### config.mk
export PLATFORM = ihp-sg13g2
export DESIGN_NAME = reg_pipe
export DESIGN_NICKNAME = d
export VERILOG_FILES = /design/src/rtl/reg_pipe.sv
export SDC_FILE = /design/constraint.sdc
export NUM_CORES = 1
export LEC_CHECK = 0
export ABC_AREA = 0
export BUFFER_PORTS_ARGS = -buffer_cell sg13g2_buf_2
export CORE_AREA = 18 18 81 84
export DETAILED_ROUTE_END_ITERATION = 7
export DIE_AREA = 0 0 99 102
export PLACE_DENSITY = 0.56
export SYNTH_ARGS = -nofsm -noshare
export SYNTH_HDL_FRONTEND = slang
export SYNTH_SLANG_ARGS = --single-unit
### constraint.sdc
create_clock -name clk -period 1.6 [get_ports clk]
set_input_delay 0.32 -clock clk [delete_from_list [all_inputs] [get_ports clk]]
set_output_delay 0.32 -clock clk [all_outputs]
set_load 0.005 [all_outputs]
### src/rtl/reg_pipe.sv
// reg_pipe: elastic WIDTH-bit register pipeline of DEPTH stages with valid/ready.
// Optional occupancy output enabled by defining REG_PIPE_OCC_EN.
//
// Ports:
//   clk, rst_n      clock, asynchronous active-low reset
//   flush           synchronous clear of all stage valid bits
//   in_valid/in_data/in_ready     producer handshake
//   out_valid/out_data/out_ready  consumer handshake
//   occupancy       count of valid stages (REG_PIPE_OCC_EN only)
module reg_pipe #(
    parameter int WIDTH = 8,
    parameter int DEPTH = 2
) (
    input  logic             clk,
    input  logic             rst_n,
    input  logic             flush,
    input  logic             in_valid,
    input  logic [WIDTH-1:0] in_data,
    output logic             in_ready,
    output logic             out_valid,
    output logic [WIDTH-1:0] out_data,
    input  logic             out_ready
`ifdef REG_PIPE_OCC_EN
    ,
    output logic [$clog2(DEPTH+1)-1:0] occupancy
`endif
);

    logic [DEPTH-1:0] v_q;
    logic [DEPTH-1:0] v_d;
    logic [DEPTH-1:0] adv;
    logic [WIDTH-1:0] d_q [DEPTH];
    logic [WIDTH-1:0] d_d [DEPTH];

    // A stage may load when it is empty or its successor moves on;
    // computed from the consumer end back towards the producer.
    always_comb begin
        adv = '0;
        adv[DEPTH-1] = !v_q[DEPTH-1] | out_ready;
        for (int k = DEPTH - 2; k >= 0; k--) begin
            adv[k] = !v_q[k] | adv[k+1];
        end
    end

    always_comb begin
        v_d = v_q;
        d_d = d_q;
        if (adv[0]) begin
            v_d[0] = in_valid;
            if (in_valid) d_d[0] = in_data;
        end
        for (int k = 1; k < DEPTH; k++) begin
            if (adv[k]) begin
                v_d[k] = v_q[k-1];
                if (v_q[k-1]) d_d[k] = d_q[k-1];
            end
        end
        // Data registers keep their contents; only occupancy is dropped.
        if (flush) v_d = '0;
    end

    always_ff @(posedge clk or negedge rst_n) begin
        if (!rst_n) begin
            v_q <= '0;
            for (int k = 0; k < DEPTH; k++) d_q[k] <= '0;
        end else begin
            v_q <= v_d;
            d_q <= d_d;
        end
    end

    assign in_ready  = adv[0];
    assign out_valid = v_q[DEPTH-1];
    assign out_data  = d_q[DEPTH-1];

`ifdef REG_PIPE_OCC_EN
    localparam int OW = $clog2(DEPTH + 1);

    always_comb begin
        occupancy = '0;
        for (int k = 0; k < DEPTH; k++) begin
            occupancy = occupancy + OW'(v_q[k]);
        end
    end
`endif

endmodule

# Yosys cells after proc, flatten, opt, wreduce, memory -nomap -nowiden
# Index checks and enable logic that the tools add are counted.
# W data, S select, Z words.
[op_classes] mux=3 bitwise_logic=2 reduce_logical=6
[op_table] cell="$reduce_and A2 Y1" n=2
[op_table] cell="$reduce_bool A2 Y1" n=2
[op_table] cell="$logic_not A1 Y1" n=2
[op_table] cell="$mux W1" n=2
[op_table] cell="$mux W2" n=1
[op_table] cell="$or A1 B1 Y1" n=2
[totals] reg_bits=18 input_bits=13 out_inout_bits=10

# Logic depth before layout (Yosys ltp)
# Gate-level depths: netlist of run 1.
[logic_depth] depth_word=5 depth_mapped=3

# Worst setup path after synthesis of run 1
# No wires, ideal clock.
[synth_timing] path_type="input -> register" startpoint="in out_ready" endpoint="reg d_q[10] (netlist name)" setup_ns=0.122 arrival_time_ns=0.783 required_time_ns=1.478 path_slack_ns=0.696 path_stages=3 path_cell_list="nand3b_1 -> nand2_2 -> mux2_1"
[synth_between] elab_chain_cells=3
[synth_lines] item="start, declared" line="22" rtl="input logic out_ready"
[synth_lines] item="$or A1 B1 Y1" line="39" rtl="adv[DEPTH-1] = !v_q[DEPTH-1] | out_ready;"
[synth_lines] item="$or A1 B1 Y1" line="41" rtl="adv[k] = !v_q[k] | adv[k+1];"
[synth_lines] item="$reduce_and A2 Y1 (no line)"
[synth_lines] item="end signal, assigned" line="68" rtl="d_q <= d_d;"
[synth_lines] item="end, declared" line="32" rtl="logic [WIDTH-1:0] d_q [DEPTH];"
# No other way between the ends.
# A chain may end at the register's enable or synchronous reset.

# Worst setup path after layout of run 1
[layout_timing] startpoint="reg v_q[0]" endpoint="out in_ready"
[layout_between] elab_chain_cells=2
[layout_lines] item="start, declared" line="29" rtl="logic [DEPTH-1:0] v_q;"
[layout_lines] item="start signal, assigned" line="67" rtl="v_q <= v_d;"
[layout_lines] item="$logic_not A1 Y1" line="41"
[layout_lines] item="$or A1 B1 Y1" line="41"
[layout_lines] item="end, declared" line="19" rtl="output logic in_ready,"
# No other way between the ends.

==> impl_metrics.py, run 1 <==
metrics = {
    "status": {
        "status": "completed",
    },
    "clock_network": {
        "root_buffer": "buf_2",
        "ctsLongestPathBuffers": 2,
        "clkSinkCount": 18,
        "cts_made_buffers": 5,
        "clk_latency_ps": 180,
        "htreeDepth": 2,
        "cts_resized": 0,
        "cts_setup_buffers": 0,
        "hold_buffers": 0,
        "cts_tree": "built",
        "clk_pin_slew_worst_paths_ps": 60,
    },
    "critical_path": {
        "r2r-start": "v_q[0]",
        "criticalPathCategory": "flop to output pin",
        "path_max_fanout": 3,
        "cp-start-kind": "flop",
        "worstReg2RegEnd": "d_q[14]",
        "crit_required_ps": 1280,
        "rr_worst_depth": 3,
        "worstPathArrival_ps": 680,
        "crit_path_end_kind": "output pin",
        "timing.reg2reg.setup_slack_ps": 750,
    },
    "timing": {
        "fin_crit_ps": 1000,
        "worstMarginPinSlew_ps": 235,
        "max_freq_mhz": 996,
        "hold_violations": 0,
        "setup_violations": 0,
        "rsz0062_at_grt": "no",
        "fin_skew_ps": 6.50,
        "period_share": 0.627,
        "finalMaxSlewViolations": 0,
        "fin_tns_setup_ps": 0,
        "timing.slew.headroom": 0.906,
        "drv_fanout": 0,
        "worst_slack_ps": 596,
    },
    "synth": {
        "ys_seq_area_frac": 0.677,
        "synth.ff_latch_count": 18,
        "syn-num-nets": 63,
        "synth_cell_types": 8,
        "syn_area_mm2": 0.00130,
        "avgSynthCellArea_um2": 26.1,
        "yosys_warnings": 1,
        "syn-instance-count": 50,
    },
    "final_layout": {
        "drive_above_1_share": 0.397,
        "areaGrowthSynthToFinish_pct": 16.3,
        "nets": 86,
        "regArea_um2": 882,
        "fill_cells": 251,
        "final_cell_mix": "27 x buf_2, 18 x dfrbpq_1, 16 x mux2_1, 4 x inv_1",
        "diodes": 0,
        "instances_no_fill": 73,
        "multi_input_area_um2": 352,
        "layout_commonest_cell": "buf_2",
    },
    "drt": {
        "avgRoutedWirePerCell_um": 26.9,
        "drt-initial-drc-count": 22,
        "metal4_length_um": 0,
        "viasPerCell": 5.36,
        "ant_nets": 0,
        "wl_metal2_mm": 1.05,
        "metal3WireLength_um": 921,
        "routed_wl_mm": 1.97,
        "drc": 0,
        "first_pass_iters": 2,
        "num_vias": 391,
        "highest_layer": "Metal3",
    },
    "global_routing": {
        "overflow": 0,
        "antenna_found_initial": 0,
        "grt_usage": 0.0300,
        "grt_pass1_vias": 472,
        "grt_pass1_wl_mm": 2.99,
        "grt_max_degree": 9,
    },
    "pwr": {
        "leakagePower_nw": 163,
        "power_density_mw_per_mm2": 637,
        "irDropWorstVdd_uv": 2270,
    },
    "placement": {
        "dpl_worst_slack_ps": 584,
        "dp_hpwl_mm": 1.54,
        "gp_congestion": 0.509,
        "io_buffers": 22,
        "dp.cells": 66,
    },
    "floorplanning": {
        "die_w_um": 99,
        "taps": 0,
        "initial_core_util": 0.325,
        "io_pins": 23,
        "die_h_um": 102,
        "core_mm2": 0.00401,
        "num_rows": 17,
        "fp.dieArea_mm2": 0.0101,
    },
    "worst_hold_path": {
        "holdCritPathClass": "primary input to flop",
        "min_to": "v_q[1]",
        "holdCritStartpoint": "flush",
        "hold_depth": 2,
    },
    "flow_run": {
        "max-cap-violations": 0,
    },
}
[flip-flops by register name, indices dropped and copies added, names as in the netlist]
register  cells
d_q           8
out_data      8
v_q           2
[layer usage]
layer	vias to the layer above	GRT usage
Metal2	169	0.0729
Metal4	0	0
Metal3	0	0.0494
Metal5	-	0
Metal1	222	-
[cell families (layout without fill, tap and decap cells)]
group | count (synthesis) | count (layout) | synth area share
AO/OA/AOI/OAI | 2 | 2 | 0.0139
buffers and inverters | 10 | 33 | 0.0529
multiplexers | 16 | 16 | 0.223
AND/OR/NAND/NOR | 4 | 4 | 0.0334
flip-flops | 18 | 18 | 0.677
[cell usage after synthesis]
cell,number,area (um2)
nand2b_1,1,9.07
mux2_1,16,290
inv_1,2,10.9
nand2_2,2,21.8
dfrbpq_1,18,882
a21oi_1,2,18.1
nand3b_1,1,12.7
buf_1,8,58.1
[how the worst max path moves through the flow]
stage	to	slack, ps	from	cells past startpoint
2_1_floorplan	d_q[10]	700	out_ready	3
3_3_place_gp	d_q[8]	610	out_ready	4
3_5_place_dp	d_q[12]	580	out_ready	4
4_1_cts	in_ready	590	v_q[0]	2
5_1_grt	in_ready	530	v_q[0]	2
6_report	in_ready	600	v_q[0]	2
[layout make-up]
| type | count | share of cell area |
|---|---|---|
| Clock inverter | 2 | 0.00719 |
| Sequential cell | 18 | 0.582 |
| Clock buffer | 5 | 0.0299 |
| Multi-Input combinational cell | 22 | 0.232 |
| Inverter | 2 | 0.00719 |
| Timing Repair Buffer | 24 | 0.141 |
[report_power, final]
group | internal (W) | switching, W
clock network | 0.0000658 | 0.0000950
logic | 0.0000681 | 0.0000333
registers | 0.000682 | 0.0000213
total | 0.000815 | 0.000150
[per-stage QoR]
step	hold WS [ps]	util	power, W	instance area [um2]
2_1_floorplan	282	-	0.000771	1300
3_3_place_gp	297	0.364	0.000815	1460
3_5_place_dp	309	0.364	0.000818	1460
4_1_cts	244	0.378	0.000974	1520
5_1_grt	233	0.378	0.00100	1520
6_report	245	0.378	0.000965	1520
[critical path: stages, from the launching register on]
cell	delay, ps
dfrbpq_1	220
nand3b_1	160
buf_2	120
(Power assumes the default switching activity.)
==> run 2: changes to the inputs <==
==> constraint.sdc (replaced) <==
create_clock -name clk -period 0.95 [get_ports clk]
set_input_delay 0.19 -clock clk [delete_from_list [all_inputs] [get_ports clk]]
set_output_delay 0.19 -clock clk [all_outputs]
set_load 0.005 [all_outputs]
==> run 2 against run 1 <==
  * Die area unchanged
  * Sequential cell count is the same
  * First-iteration DRC count decreased by 41%
==> impl_metrics.py, run 2 (synthesized netlist as in run 1, its figures left out) <==
metrics = {
    "floorplanning": {
        "die_h_um": 102,
        "die_w_um": 99,
        "fp.dieArea_mm2": 0.0101,
        "initial_core_util": 0.325,
        "io_pins": 23,
        "core_mm2": 0.00401,
        "num_rows": 17,
        "taps": 0,
    },
    "placement": {
        "io_buffers": 22,
        "dp_hpwl_mm": 1.53,
        "dpl_worst_slack_ps": 68.7,
        "gp_congestion": 0.509,
    },
    "critical_path": {
        "critical-path-slowest-cell": "dfrbpq_1",
        "cp-start-kind": "flop",
        "crit_path_end_kind": "output pin",
        "cp_slowest_stage_delay_ps": 220,
        "cp_num_buf_inv": 1,
        "crit_chain": "nand3b_1 -> buf_2",
        "worstPathArrival_ps": 680,
        "criticalPathCategory": "flop to output pin",
        "path_delay_family": "flip-flops",
        "path_max_fanout": 3,
        "crit_required_ps": 760,
    },
    "pwr": {
        "leakagePower_nw": 160,
        "power_density_mw_per_mm2": 1070,
        "total_power_w": 0.00162,
        "irDropWorstVdd_uv": 4440,
    },
    "flow_run": {
        "max-cap-violations": 0,
    },
    "timing": {
        "setup_violations": 0,
        "fin_crit_ps": 868,
        "hold_violations": 0,
        "fin_tns_setup_ps": 0,
        "timing.slew.headroom": 0.909,
        "drv_fanout": 0,
        "rsz0062_at_grt": "no",
        "period_share": 0.914,
        "fin_skew_ps": 4.89,
        "worstMarginPinSlew_ps": 229,
        "max_freq_mhz": 1150,
        "worst_slack_ps": 81.6,
        "finalMaxSlewViolations": 0,
    },
    "drt": {
        "ant_nets": 0,
        "drt-initial-drc-count": 13,
        "avgRoutedWirePerCell_um": 27.1,
        "first_pass_iters": 4,
        "num_vias": 388,
        "viasPerCell": 5.32,
        "routed_wl_mm": 1.98,
        "drc": 0,
    },
    "clock_network": {
        "ctsLongestPathBuffers": 2,
        "clk_pin_slew_worst_paths_ps": 50,
        "clk_latency_ps": 180,
        "cts_made_buffers": 5,
        "hold_buffers": 0,
        "cts_tree": "built",
        "cts_resized": 0,
        "htreeDepth": 2,
        "cts_setup_buffers": 0,
        "clkSinkCount": 18,
        "root_buffer": "buf_2",
    },
    "worst_hold_path": {
        "holdCritPathClass": "primary input to flop",
    },
    "status": {
        "status": "completed",
    },
    "global_routing": {
        "grt_usage": 0.0302,
        "grt_util_metal2": 0.0719,
        "metal4_usage": 0,
        "grt_pass1_vias": 483,
        "top_usage_layer": "Metal2",
        "overflow": 0,
        "grt_max_degree": 9,
        "antenna_found_initial": 0,
        "grt_pass1_wl_mm": 3.04,
        "use_metal3": 0.0509,
    },
    "final_layout": {
        "final_cell_mix": "28 x buf_2, 18 x dfrbpq_1, 16 x mux2_1, 4 x inv_1",
        "nets": 86,
        "layout_commonest_cell": "buf_2",
        "areaGrowthSynthToFinish_pct": 16.4,
        "drive_above_1_share": 0.411,
        "diodes": 0,
    },
}
run 2: cell types whose count changed in the layout (fill, tap and decap cells not counted):
| cell | previous run | this run |
|---|---|---|
| buf_1 | 2 | 1 |
| buf_2 | 27 | 28 |
run 2: metal layers:
metal   vias to the layer above  routed length [um]
Metal4                        0                  10
Metal2                      164                 997
Metal1                      221                   -
Metal3                        3                 970
Metal5                        -                   0
run 2: final cells by class:
class                   count  area, um2
repair buffers             24        216
fillers                   262       2490
inverters                   2       10.9
clock inverters             2       10.9
clock buffers               5       45.4
flip-flops and latches     18        882
multi-input cells          22        352
run 2: final timing paths:
check | start | slack (ps) | end | cells past startpoint
min | flush | 120 | v_q[1] | 2
max reg2reg | v_q[0] | 100 | d_q[14] | 3
max in group asynchronous | rst_n | 460 | out_data[3] | 2
min in group asynchronous | rst_n | 190 | d_q[15] | 1
min reg2reg | v_q[0] | 320 | v_q[1] | 2
max | v_q[0] | 80 | in_ready | 2
run 2: worst register-to-register path, stage delays in order (launching register included):
cell,delay (ps)
dfrbpq_1,220
nand3b_1,160
nand2_2,170
mux2_1,190
run 2: per-stage QoR:
stage	cells	area, um2	hold WS (ps)	utilization
4_1_cts	73	1520	118	0.378
2_1_floorplan	50	1300	243	-
3_3_place_gp	66	1460	297	0.364
6_report	73	1520	125	0.378
3_5_place_dp	66	1460	311	0.364
5_1_grt	73	1520	105	0.378
run 2: power breakdown:
group	switching (W)	internal, W
logic	0.0000558	0.000115
clock network	0.000155	0.000111
registers	0.0000356	0.00115
total	0.000246	0.00137
==> run 3: changes to the inputs <==
--- a/config.mk
+++ b/config.mk
@@ -10,7 +10,9 @@
 export CORE_AREA = 18 18 81 84
 export DETAILED_ROUTE_END_ITERATION = 7
 export DIE_AREA = 0 0 99 102
+export GPL_ROUTABILITY_DRIVEN = 0
 export PLACE_DENSITY = 0.56
+export REMOVE_ABC_BUFFERS = 1
 export SYNTH_ARGS = -nofsm -noshare
 export SYNTH_HDL_FRONTEND = slang
 export SYNTH_SLANG_ARGS = --single-unit
==> run 3 against run 2 <==
  * Non-clock buffer count unchanged
  * Combinational power barely moved
  * Maximum frequency down 1.1%
  * Clock skew about the same
  * Sequential share of layout area is 0.069 points lower
  * Sequential cell count stayed put
  * Clock power up 3%
  * Register-to-register slack about the same
  * Highest routed layer unchanged
==> impl_metrics.py, run 3 (synthesized netlist as in run 1, its figures left out) <==
metrics = {
    "timing": {
        "setup_violations": 0,
        "fin_tns_setup_ps": 0,
        "max_freq_mhz": 1140,
        "worst_slack_ps": 72.3,
        "fin_crit_ps": 878,
        "finalMaxSlewViolations": 0,
        "worstMarginPinSlew_ps": 173,
        "rsz0062_at_grt": "no",
        "period_share": 0.924,
        "hold_violations": 0,
        "timing.slew.headroom": 0.931,
        "fin_hold_ws_ps": 118,
        "drv_fanout": 0,
        "fin_skew_ps": 4.92,
    },
    "critical_path": {
        "crit_path_end_kind": "output pin",
        "crit_required_ps": 760,
        "criticalPathCategory": "flop to output pin",
        "timing.reg2reg.setup_slack_ps": 100,
        "worstPathArrival_ps": 690,
        "path_max_fanout": 3,
        "cp-start-kind": "flop",
    },
    "pwr": {
        "total_power_w": 0.00163,
        "leakagePower_nw": 163,
        "irDropWorstVdd_uv": 4020,
        "power_density_mw_per_mm2": 1070,
    },
    "clock_network": {
        "clk_pin_slew_worst_paths_ps": 50,
        "clkSinkCount": 18,
        "cts_setup_buffers": 0,
        "ctsLongestPathBuffers": 2,
        "cts_resized": 0,
        "cts_tree": "built",
        "cts_made_buffers": 5,
        "hold_buffers": 0,
        "clk_latency_ps": 190,
        "htreeDepth": 2,
        "root_buffer": "buf_2",
    },
    "global_routing": {
        "overflow": 0,
        "antenna_found_initial": 0,
        "grt_pass1_wl_mm": 3.08,
        "grt_pass1_vias": 478,
        "grt_usage": 0.0310,
        "grt_max_degree": 9,
    },
    "floorplanning": {
        "die_w_um": 99,
        "num_rows": 17,
        "die_h_um": 102,
        "taps": 0,
        "fp.dieArea_mm2": 0.0101,
        "core_mm2": 0.00401,
        "initial_core_util": 0.325,
        "io_pins": 23,
    },
    "final_layout": {
        "multi_input_area_um2": 352,
        "layout_commonest_cell": "buf_2",
        "fill_cells": 262,
        "final_cell_mix": "29 x buf_2, 18 x dfrbpq_1, 16 x mux2_1, 4 x inv_1",
        "areaGrowthSynthToFinish_pct": 16.6,
        "regArea_um2": 882,
        "diodes": 0,
        "drive_above_1_share": 0.425,
        "nets": 86,
    },
    "drt": {
        "metal3WireLength_mm": 1.08,
        "wl_metal2_um": 924,
        "drc": 0,
        "ant_nets": 0,
        "first_pass_iters": 3,
        "avgRoutedWirePerCell_um": 27.7,
        "viasPerCell": 5.73,
        "drt-initial-drc-count": 12,
        "routed_wl_mm": 2.02,
        "metal4_length_um": 11,
        "num_vias": 418,
        "highest_layer": "Metal4",
    },
    "placement": {
        "io_buffers": 22,
        "dp_hpwl_mm": 1.55,
        "dpl_worst_slack_ps": 52.7,
    },
    "flow_run": {
        "max-cap-violations": 0,
    },
    "worst_hold_path": {
        "holdCritPathClass": "primary input to flop",
    },
    "status": {
        "status": "completed",
    },
}
[run 3: worst max-delay path, stage by stage, from the launching register on]
cell and delay, ps:
dfrbpq_1 210, nand3b_1 160, buf_2 120
[run 3: path summary, 6_finish.rpt]
path,from,endpoint,cells past startpoint
max in group asynchronous,rst_n,out_data[4],2
min in group asynchronous,rst_n,d_q[10],1
min reg2reg,out_data[4],out_data[4],1
max,v_q[0],in_ready,2
max reg2reg,v_q[0],d_q[10],3
min,flush,v_q[1],2
[run 3: per-layer routing]
metal   GRT usage  up-vias
Metal1          -      223
Metal4          0        0
Metal5          0        -
Metal3     0.0606        5
Metal2     0.0630      190
[run 3: final cells by class]
class	instances	area share
multi-input cells	22	0.232
repair buffers	24	0.143
clock buffers	5	0.0299
clock inverters	2	0.00717
flip-flops and latches	18	0.581
inverters	2	0.00717
[run 3: stage by stage]
stage	util	std cells	area (um2)
after floorplan	-	42	1240
after CTS	0.379	73	1520
after global routing	0.379	73	1520
after detailed placement	0.365	66	1460
final	0.379	73	1520
after global placement	0.365	66	1460
[run 3: where the power goes]
| group | switching [W] | internal (W) |
|---|---|---|
| clock | 0.000163 | 0.000111 |
| sequential | 0.0000348 | 0.00115 |
| combinational | 0.0000564 | 0.000116 |
| total | 0.000254 | 0.00137 |
